===== src/rtl/pipe_stage_skid.sv =====
// Pipeline stage register with valid/ready handshake, 1-entry skid buffer and synchronous flush.
// Optional stall/bubble statistics counters are built when PIPE_STAGE_STAT_EN is defined.
module pipe_stage_skid #(
  parameter int          AUX_W     = 8,
  parameter logic [31:0] NOP_INSTR = 32'h0000_0000,
  parameter logic [31:0] RESET_PC  = 32'h0000_3000
) (
  input  logic             clk,
  input  logic             reset,
  input  logic             flush,
  input  logic             in_valid,
  output logic             in_ready,
  input  logic [31:0]      in_ins,
  input  logic [31:0]      in_pc,
  input  logic [AUX_W-1:0] in_aux,
  output logic             out_valid,
  input  logic             out_ready,
  output logic [31:0]      out_ins,
  output logic [31:0]      out_pc,
  output logic [AUX_W-1:0] out_aux
`ifdef PIPE_STAGE_STAT_EN
  ,
  output logic [31:0]      stall_cnt,
  output logic [31:0]      bubble_cnt
`endif
);

  // Handshake: a word moves upstream->stage when in_valid && in_ready, and
  // stage->downstream when out_valid && out_ready, both sampled on posedge clk.
  typedef enum logic [1:0] {S_EMPTY, S_ONE, S_TWO} state_t;

  state_t             state_q, state_d;
  logic               in_ready_q, in_ready_d;
  logic               out_valid_q, out_valid_d;
  logic [31:0]        out_ins_q, out_ins_d;
  logic [31:0]        out_pc_q, out_pc_d;
  logic [AUX_W-1:0]   out_aux_q, out_aux_d;
  logic [31:0]        skid_ins_q, skid_ins_d;
  logic [31:0]        skid_pc_q, skid_pc_d;
  logic [AUX_W-1:0]   skid_aux_q, skid_aux_d;

  logic acc, pop;
  assign acc = in_valid && in_ready_q;
  assign pop = out_valid_q && out_ready;

  always_comb begin
    state_d    = state_q;
    out_ins_d  = out_ins_q;
    out_pc_d   = out_pc_q;
    out_aux_d  = out_aux_q;
    skid_ins_d = skid_ins_q;
    skid_pc_d  = skid_pc_q;
    skid_aux_d = skid_aux_q;
    if (flush) begin
      state_d    = S_EMPTY;
      skid_ins_d = '0;
      skid_pc_d  = '0;
      skid_aux_d = '0;
    end else begin
      case (state_q)
        S_EMPTY: begin
          if (acc) begin
            state_d   = S_ONE;
            out_ins_d = in_ins;
            out_pc_d  = in_pc;
            out_aux_d = in_aux;
          end
        end
        S_ONE: begin
          if (acc && pop) begin
            out_ins_d = in_ins;
            out_pc_d  = in_pc;
            out_aux_d = in_aux;
          end else if (acc) begin
            state_d    = S_TWO;
            skid_ins_d = in_ins;
            skid_pc_d  = in_pc;
            skid_aux_d = in_aux;
          end else if (pop) begin
            state_d = S_EMPTY;
          end
        end
        S_TWO: begin
          if (pop) begin
            state_d   = S_ONE;
            out_ins_d = skid_ins_q;
            out_pc_d  = skid_pc_q;
            out_aux_d = skid_aux_q;
          end
        end
        default: state_d = S_EMPTY;
      endcase
    end
    // A bubble shows NOP and zero side-band; the PC of the last word lingers.
    if (state_d == S_EMPTY) begin
      out_ins_d = NOP_INSTR;
      out_aux_d = '0;
    end
    out_valid_d = (state_d != S_EMPTY);
    in_ready_d  = (state_d != S_TWO);
  end

  always_ff @(posedge clk) begin
    if (reset) begin
      state_q     <= S_EMPTY;
      in_ready_q  <= 1'b1;
      out_valid_q <= 1'b0;
      out_ins_q   <= NOP_INSTR;
      out_pc_q    <= RESET_PC;
      out_aux_q   <= '0;
      skid_ins_q  <= '0;
      skid_pc_q   <= '0;
      skid_aux_q  <= '0;
    end else begin
      state_q     <= state_d;
      in_ready_q  <= in_ready_d;
      out_valid_q <= out_valid_d;
      out_ins_q   <= out_ins_d;
      out_pc_q    <= out_pc_d;
      out_aux_q   <= out_aux_d;
      skid_ins_q  <= skid_ins_d;
      skid_pc_q   <= skid_pc_d;
      skid_aux_q  <= skid_aux_d;
    end
  end

  assign in_ready  = in_ready_q;
  assign out_valid = out_valid_q;
  assign out_ins   = out_ins_q;
  assign out_pc    = out_pc_q;
  assign out_aux   = out_aux_q;

`ifdef PIPE_STAGE_STAT_EN
  logic [31:0] stall_cnt_q, stall_cnt_d;
  logic [31:0] bubble_cnt_q, bubble_cnt_d;

  // Saturating counters; flush does not clear them.
  always_comb begin
    stall_cnt_d  = stall_cnt_q;
    bubble_cnt_d = bubble_cnt_q;
    if (out_valid_q && !out_ready && (stall_cnt_q != 32'hFFFF_FFFF))
      stall_cnt_d = stall_cnt_q + 32'd1;
    if (!out_valid_q && (bubble_cnt_q != 32'hFFFF_FFFF))
      bubble_cnt_d = bubble_cnt_q + 32'd1;
  end

  always_ff @(posedge clk) begin
    if (reset) begin
      stall_cnt_q  <= '0;
      bubble_cnt_q <= '0;
    end else begin
      stall_cnt_q  <= stall_cnt_d;
      bubble_cnt_q <= bubble_cnt_d;
    end
  end

  assign stall_cnt  = stall_cnt_q;
  assign bubble_cnt = bubble_cnt_q;
`endif

`ifndef SYNTHESIS
  a_out_stable: assert property (@(posedge clk) disable iff (reset)
    (out_valid_q && !out_ready && !flush) |=>
      (out_valid_q && $stable(out_ins_q) && $stable(out_pc_q) && $stable(out_aux_q)));
  a_no_acc_in_two: assert property (@(posedge clk) disable iff (reset)
    (state_q == S_TWO) |-> !acc);
`endif

endmodule


===== config.mk =====
export PLATFORM = asap7
export DESIGN_NAME = pipe_stage_skid
export DESIGN_NICKNAME = d
export VERILOG_FILES = /design/src/rtl/pipe_stage_skid.sv
export SDC_FILE = /design/constraint.sdc
export NUM_CORES = 1
export LEC_CHECK = 0
export ABC_AREA = 1
export BUFFER_PORTS_ARGS = -buffer_cell BUFx2_ASAP7_75t_R
export CAP_MARGIN = 20
export CORE_ASPECT_RATIO = 0.8
export CORE_MARGIN = 1
export CORE_UTILIZATION = 40
export CORNER = BC
export DETAILED_ROUTE_END_ITERATION = 12
export PLACE_DENSITY = 0.61
export SLEW_MARGIN = 10
export SYNTH_ARGS = -nofsm -noshare
export SYNTH_HDL_FRONTEND = slang
export SYNTH_SLANG_ARGS = --single-unit

===== constraint.sdc =====
# times in ps, capacitances in fF
create_clock -name clk -period 185 [get_ports clk]
set_clock_uncertainty 15 [all_clocks]
set_input_delay 37 -clock clk [delete_from_list [all_inputs] [get_ports clk]]
set_output_delay 37 -clock clk [all_outputs]
set_load 2 [all_outputs]

==> impl_metrics.yaml, run 1 <==
outcome:
  status: "complete, but fails checks"
  violations: "setup timing"
clock_tree:
  cts.sinks: 148
  root_buffer: "BUFx4"
  cts_tree: "done"
  cts_made_buffers: 17
  cts_max_level: 4
  path_clk_slew_ps: 13
  clock_latency_ps: 63
  clockBufferDepth: 2
logic_synthesis:
  synthDominantCellAreaShare_pct: 38.3
  ys_ff_latch: 148
  syn_nets: 975
  ys.flop_type: "DFFHQNx1"
  synthArstFlopShare_pct: 0
  synthTopCellsByCount: "NOR2x1, DFFHQNx1, AOI21x1"
  syn-cell-area_sq_um: 113
  ys_seq_area_share_pct: 38.3
  synth_most_common_cell: "NOR2x1"
  ys_warn_count: 1
  synth.distinct_cells: 18
  synthCells: 898
  yosysTopAreaCell: "DFFHQNx1"
  synth_area_leaders: "DFFHQNx1, NOR2x1, AOI21x1, OA21x2, NOR2x2"
  avgSynthCellArea_sq_um: 0.125
placed_design:
  io_buffers: 150
  post_dp_cell_area_sq_um: 130
  hpwl_um: 1590
  place.gp.congestion: 0.542
die:
  die_area_sq_um: 353
  rows: 55
  die_x_um: 20.8
  die_y_um: 17.0
  start_util_pct: 40.6
  coreArea_sq_um: 277
  io_pins: 151
drt:
  drt_iter0_markers: 145
  avgViaCountPerCell: 5.92
  wl_m4_um: 168
  drc_errors: 0
  final_antenna_net_count: 0
  wl_per_cell_um: 1.68
  routed_wl_um: 2490
  vias: 8785
  dr_wl_m3_um: 1180
  dr.pass1.iters: 3
  wl_m2_um: 1020
sta:
  relSlewSlack_pct: 78.2
  setup_viol: 120
  drv_slew: 0
  rsz0062_at_grt: "true"
  setup_ws_ps: -22.1
  finalCriticalPeriod_ps: 207
  finalHoldViolations: 0
  final.period_utilization_pct: 112
  max_freq_ghz: 4.83
  worstMarginPinSlew_ps: 69.7
setup_path:
  critical_path_required_ps: 223
  cp.arrival_ps: 245
  crit_type: "reg -> reg"
  reg2reg_depth: 9
  crit_path_start_kind: "flop"
  crit_fanout: 6
  end_kind: "flop"
power_and_ir_drop:
  power_switching_uw: 838
  p_leak_uw: 0.116
  p_clk_share_pct: 43.4
  seqPwrFrac_pct: 38.2
  ir_worst_vdd_mv: 9.64
  p_sw_share_pct: 24.9
  internal_power_uw: 2530
  p_per_area_nw_per_um2: 20600
  combPwrFrac_pct: 18.4
flow_run:
  drv_cap: 0
global_route:
  grt_max_degree: 33
  grt_use_total_pct: 8.54
  grt-ovfl-total: 0
  grt_pass1_vias: 8568
  grt_first_pass_wirelength_um: 3910
cells_and_area:
  fin_nets: 1439
  design_area_sq_um: 164
  drive_above_1_share_pct: 52.0
  fin_util_pct: 59.0
  antenna_cells: 0
  area_growth_pct: 45.2
worst_hold_path:
  hold-path-cell-count: 5
  hp-class: "in -> reg"
cells in the final DEF, fill, tap and decap left out, types with 3 or more instances in the layout:
cell type	Yosys	final
INVx1	77	74
NOR2x2	41	49
OA21x2	72	72
AND2x2	40	40
INVx2	4	5
AO21x1	62	62
NAND2x1	7	6
NOR2x1	259	251
DFFHQNx1	148	147
BUFx4f	1	9
BUFx12f	4	25
NAND2x2	2	3
BUFx3	8	96
BUFx12	0	3
BUFx10	0	16
BUFx6f	2	36
AOI21x1	118	118
BUFx24	0	4
BUFx2	50	345
INVx3	0	6
cells by family (layout without fill, tap and decap cells):
| family | Yosys count | after routing | synth area share (%) |
|---|---|---|---|
| AOI/OAI and AO/OA | 254 | 254 | 23.8 |
| buffers and inverters | 146 | 623 | 8.35 |
| DFF | 148 | 148 | 38.3 |
| and+or+nand+nor | 350 | 350 | 29.6 |
stage by stage:
stage	TNS [ps]	setup WS, ps	hold WS (ps)	std cells	total power, uW
after global placement	-1439	-18.0	30.5	1169	1770
after floorplan	-1018	-15.3	26.9	898	1650
after detailed placement	-1624	-20.3	30.4	1169	1780
after CTS	-790	-13.5	6.65	1437	3340
final	-1367	-22.1	9.89	1485	3360
after global routing	-2215	-26.0	5.02	1485	3450
power groups by stage:
stage	sequential [uW]	clock [uW]	combinational, uW
after floorplan	1320	0	328
after global placement	1320	0	452
after detailed placement	1320	0	453
after CTS	1290	1480	581
after global routing	1290	1520	647
final	1280	1460	619
final timing paths:
| check | end | slack [ps] | startpoint |
|---|---|---|---|
| setup / recovery | out_aux[0] | -22 | state_q[1] |
| hold / removal | skid_ins_q[3] | 10 | in_ins[3] |
| setup reg to reg | out_aux[0] | -22 | state_q[1] |
| hold reg to reg | out_pc[21] | 31 | out_pc[21] |
flip-flops by register name, summed over array words and instances (netlist names):
signal,count
out_ins,32
state_q,2
skid_aux_q,8
out_valid,1
skid_ins_q,32
skid_pc_q,32
in_ready,1
out_aux,8
out_pc,32
area by class of cell:
type	count	area, sq um
inverter	81	3.67
sequential	148	43.2
fill	1479	114
clock inverter	6	0.496
timing repair buffer	510	46.4
multi-input combinational	604	60.6
clock buffer	26	6.01
tap	110	3.21
critical path: stages, from the launching register on:
cell      delay, ps
DFFHQNx2         51
INVx3            13
NAND2x2          11
BUFx6f           16
INVx3             5
NAND2x1           6
AOI21x1          16
NOR2x2           24
BUFx3            27
NOR2x2            8
routing by layer:
layer	GRT usage, %	share of wire, %	up-vias
M1	-	-	3741
M2	19.3	41	4562
M3	16.9	48	358
M4	2.39	6.7	124
M5	3.15	4.5	0
M6	0	0	0
M7	0	0	-
timing repair:
action	4_1_cts	5_1_grt
hold buffers	220	0
setup buffers	12	37
setup endpoints to repair	103	192
gates resized for setup	29	80
pin swaps	19	9
endpoints found under the hold margin	133	0
gates cloned	4	11
Note: power is estimated with default switching activity, not from simulation.
==> inputs of run 2 (changes only) <==
--- a/config.mk
+++ b/config.mk
@@ -13,7 +13,7 @@
 export CORE_UTILIZATION = 40
 export CORNER = BC
 export DETAILED_ROUTE_END_ITERATION = 12
-export PLACE_DENSITY = 0.61
+export PLACE_DENSITY = 0.59
 export SLEW_MARGIN = 10
 export SYNTH_ARGS = -nofsm -noshare
 export SYNTH_HDL_FRONTEND = slang
==> constraint.sdc (replaced) <==
# times in ps, capacitances in fF
create_clock -name clk -period 250 [get_ports clk]
set_clock_uncertainty 15 [all_clocks]
set_input_delay 50 -clock clk [delete_from_list [all_inputs] [get_ports clk]]
set_output_delay 50 -clock clk [all_outputs]
set_load 2 [all_outputs]
==> run 2 against run 1 <==
Against the previous run:
- the flow now finishes without violations
- critical path depth shrank 1
- setup slack gained 39 ps
- flip-flop and latch count is the same
- register-to-register slack gained 39 ps
- die area is the same
- final area shrank 14%
- non-clock buffer count shrank 184
- clock-buffer cell count shrank 1
- utilization shrank 8.2 points
- routed wire length shrank 12%
==> impl_metrics.yaml, run 2 (synthesis results as in run 1) <==
worst_hold_path:
  hp-class: "in -> reg"
power_and_ir_drop:
  p_per_area_nw_per_um2: 15900
  p_leak_uw: 0.0841
  ir_worst_vdd_mv: 4.73
cells_and_area:
  final_common_cell: "BUFx2"
  fillers: 1502
  regArea_sq_um: 43.2
  final_cell_mix: "BUFx2, NOR2x1, DFFHQNx1, AOI21x1, INVx1"
  area_growth_pct: 24.9
  fin_util_pct: 50.7
  multi_input_area_sq_um: 60.2
  antenna_cells: 0
  fin_nets: 1255
  drive_above_1_share_pct: 43.6
drt:
  vias: 7847
  dr_wl_m3_um: 991
  dr.pass1.iters: 3
  avgViaCountPerCell: 6.04
  wl_m2_um: 966
  routed_wl_um: 2190
  wl_m4_um: 126
  drc_errors: 0
  drt_iter0_markers: 108
  wl_per_cell_um: 1.69
  final_antenna_net_count: 0
global_route:
  grt-ovfl-total: 0
  grt_pass1_vias: 7681
  grt_max_degree: 43
  grt_use_total_pct: 7.80
  grt_first_pass_wirelength_um: 3560
setup_path:
  crit_fanout: 40
  critPathMaxStageDelay_ps: 52
  cp.arrival_ps: 276
  cp_slowest_cell: "DFFHQNx1"
  crit_path_start_kind: "flop"
  crit_type: "reg -> reg"
  cp_cell_sequence: "INVx2, AOI21x1, NOR2x1, NAND2x2, BUFx6f, NOR2x1, NOR2x1, NOR2x2"
  critical_path_required_ps: 293
  end_kind: "flop"
  path_common_cell: "NOR2x1"
die:
  die_y_um: 17.0
  die_area_sq_um: 353
  io_pins: 151
  start_util_pct: 40.6
  die_x_um: 20.8
  coreArea_sq_um: 277
  rows: 55
flow_run:
  drv_cap: 0
sta:
  finalCriticalPeriod_ps: 233
  drv_slew: 0
  relSlewSlack_pct: 67.3
  max_freq_ghz: 4.29
  fin_setup_tns_ps: 0
  final.period_utilization_pct: 93.1
  worstMarginPinSlew_ps: 105
  finalHoldViolations: 0
  rsz0062_at_grt: "false"
  setup_viol: 0
clock_tree:
  root_buffer: "BUFx4"
  clock_latency_ps: 63
  cts_made_buffers: 17
  cts_resized: 0
  path_clk_slew_ps: 11
  cts_max_level: 4
  clockBufferDepth: 2
  cts.sinks: 148
  cts_tree: "done"
placed_design:
  place.gp.congestion: 0.535
  hpwl_um: 1480
  io_buffers: 150
outcome:
  status: "finished clean"
==> run 2: layer usage <==
layer	up-vias	GRT usage [%]	part of all wire (%)
M2	4071	18.3	44
M7	-	0	0
M6	0	0	0
M4	115	2.31	5.8
M3	290	14.9	45
M1	3371	-	-
M5	0	2.76	4.8
==> run 2: metrics by stage <==
stage	instances	hold WS (ps)	setup slack, ps	power, uW	instance area (sq um)
final	1299	3.36	17.1	2230	141
after global routing	1299	1.26	11.1	2300	141
after CTS	1293	0.0250	30.8	2250	140
after detailed placement	1124	30.5	26.6	1280	125
after global placement	1124	30.5	28.4	1280	125
after floorplan	898	29.0	43.6	1210	113
==> run 2: where the power goes <==
part	internal (uW)	switching (uW)	leakage, uW
logic	158	193	0.0548
registers	933	19.2	0.0242
clock network	572	359	0.00507
==> run 2: worst max-delay path, delay by kind of cell (launching register included) <==
family          cells  cell delay, ps
simple gates        5              76
flops               1              52
buf+inv             2              38
compound gates      1              17
==> run 2: final cells by class <==
class | instances | area share [%]
tap | 110 | 2.28
inverter | 81 | 2.57
clock buffer | 25 | 3.58
timing repair buffer | 326 | 17.9
clock inverter | 5 | 0.280
sequential | 148 | 30.7
multi-input combinational | 604 | 42.7
==> run 2: final timing paths <==
path / from / to / slack (ps) / depth (start not counted)
max: state_q[1] / out_aux[5] / 17 / 8
min: flush / state_q[0] / 3 / 4
max reg2reg: state_q[1] / out_aux[5] / 17 / 8
min reg2reg: out_pc[6] / out_pc[6] / 31 / 2
==> run 2: repair_timing <==
action | 4_1_cts | 5_1_grt
hold buffers | 139 | 6
setup buffers | 0 | 0
endpoints found under the hold margin | 93 | 6
==> inputs of run 3 (changes only) <==
--- a/config.mk
+++ b/config.mk
@@ -13,7 +13,7 @@
 export CORE_UTILIZATION = 40
 export CORNER = BC
 export DETAILED_ROUTE_END_ITERATION = 12
-export PLACE_DENSITY = 0.59
+export RECOVER_POWER = 50
 export SLEW_MARGIN = 10
 export SYNTH_ARGS = -nofsm -noshare
 export SYNTH_HDL_FRONTEND = slang
==> run 3 against run 2 <==
Against the previous run:
- the flow now finishes with violations (setup timing)
- routed wire length fell by 4.3%
- worst hold slack got worse by 0.52 ps
- clock power grew 22%
- cell count about the same
- largest power group is now the clock network
- sequential power about the same
- sequential share of layout area decreased by 0.25 points
==> impl_metrics.yaml, run 3 (synthesis results as in run 1) <==
clock_tree:
  cts.sinks: 148
  clockBufferDepth: 2
  cts_max_level: 4
  cts_tree: "done"
  clock_latency_ps: 62
  cts_made_buffers: 17
  path_clk_slew_ps: 12
  root_buffer: "BUFx4"
  postCtsSetupBuffers: 0
power_and_ir_drop:
  p_total_uw: 2440
  ir_worst_vdd_mv: 6.39
  p_per_area_nw_per_um2: 17200
  p_leak_uw: 0.0853
cells_and_area:
  final_cell_mix: "BUFx2, NOR2x1, DFFHQNx1, AOI21x1, INVx1"
  final_common_cell: "BUFx2"
  drive_above_1_share_pct: 43.3
  antenna_cells: 0
  area_growth_pct: 25.9
  fin_nets: 1252
  design_area_sq_um: 142
drt:
  drt_iter0_markers: 104
  wl_per_cell_um: 1.61
  routed_wl_um: 2100
  vias: 7732
  final_antenna_net_count: 0
  avgViaCountPerCell: 5.96
  drc_errors: 0
  dr.pass1.iters: 2
sta:
  setup_viol: 1
  rsz0062_at_grt: "false"
  drv_slew: 0
  finalHoldViolations: 0
  final.period_utilization_pct: 100
  worstMarginPinSlew_ps: 124
  relSlewSlack_pct: 61.2
  setup_ws_ps: -0.318
  finalCriticalPeriod_ps: 250
  max_freq_ghz: 3.99
  holdWs_ps: 2.84
die:
  start_util_pct: 40.6
  die_x_um: 20.8
  io_pins: 151
  die_y_um: 17.0
  rows: 55
  coreArea_sq_um: 277
  die_area_sq_um: 353
setup_path:
  cp_slowest_cell: "DFFHQNx1"
  cp.arrival_ps: 294
  crit_family: "simple AND/OR/NAND/NOR gates"
  path_common_cell: "NOR2x1"
  crit_type: "reg -> reg"
  crit_path_start_kind: "flop"
  critical_path_required_ps: 293
  end_kind: "flop"
  critPathMaxStageDelay_ps: 50
  path_buf_inv: 2
  crit_fanout: 35
  cp_cell_sequence: "INVx1, AOI21x1, NOR2x1, NAND2x2, BUFx6f, NOR2x1, NOR2x1, NOR2x2"
global_route:
  grt_max_degree: 53
  grt_first_pass_wirelength_um: 3480
  grtUsagem3_pct: 14.5
  grt-ovfl-total: 0
  use_m4_pct: 2.36
  grt_use_total_pct: 7.62
  grt_util_m2_pct: 17.9
  grt_busiest_layer: "M2"
  grt_pass1_vias: 7469
placed_design:
  hpwl_um: 1460
  post_dp_cell_area_sq_um: 125
  place.gp.congestion: 0.528
  io_buffers: 150
flow_run:
  drv_cap: 0
outcome:
  violations: "setup timing"
  status: "complete, but fails checks"
worst_hold_path:
  hp-class: "in -> reg"
run 3: cell types whose count changed in the layout (fill, tap and decap cells not counted), sizes merged:
cell and change:
BUF -1
run 3: final timing paths:
kind | from | to | slack [ps] | depth (start not counted)
worst max-delay path | state_q[1] | out_aux[3] | -0.3 | 8
worst min-delay path | in_aux[4] | skid_aux_q[4] | 3 | 3
worst max register to register | state_q[1] | out_aux[3] | -0.3 | 8
worst min register to register | out_pc[17] | out_pc[17] | 31 | 2
run 3: per-layer routing:
layer	wire (um)	share of wire (%)
M2	909	43
M3	960	46
M4	127	6.1
M5	98	4.7
M6	0	0
M7	0	0
run 3: where the power goes:
group          internal (uW)  switching [uW]
logic                    158             192
clock network            765             377
registers                933            19.0
run 3: stage by stage:
stage,util [%],setup slack (ps),instances,setup TNS (ps)
final,51.1,-0.318,1298,-0.318
after global routing,51.1,10.2,1298,0
after CTS,51.2,31.2,1297,0
after detailed placement,44.9,24.2,1121,0
after global placement,44.9,18.3,1121,0
after floorplan,-,43.6,898,0
run 3: what timing repair did:
action / CTS / global route
resized for setup: 0 / 0
endpoints found under the hold margin: 97 / 1
hold buffers: 144 / 1
run 3: layout make-up:
type,count,area [sq um]
multi-input cells,604,60.0
flip-flops and latches,148,43.2
repair buffers,323,25.0
well taps,110,3.21
inverters,81,3.59
fillers,1482,136
clock buffers,27,6.56
clock inverters,5,0.394
run 3: worst register-to-register path, stage delays in order (launching register included):
cell and delay [ps]:
DFFHQNx1 50, INVx1 24, AOI21x1 20, NOR2x1 21
NAND2x2 18, BUFx6f 21, NOR2x1 57, NOR2x1 16
NOR2x2 8
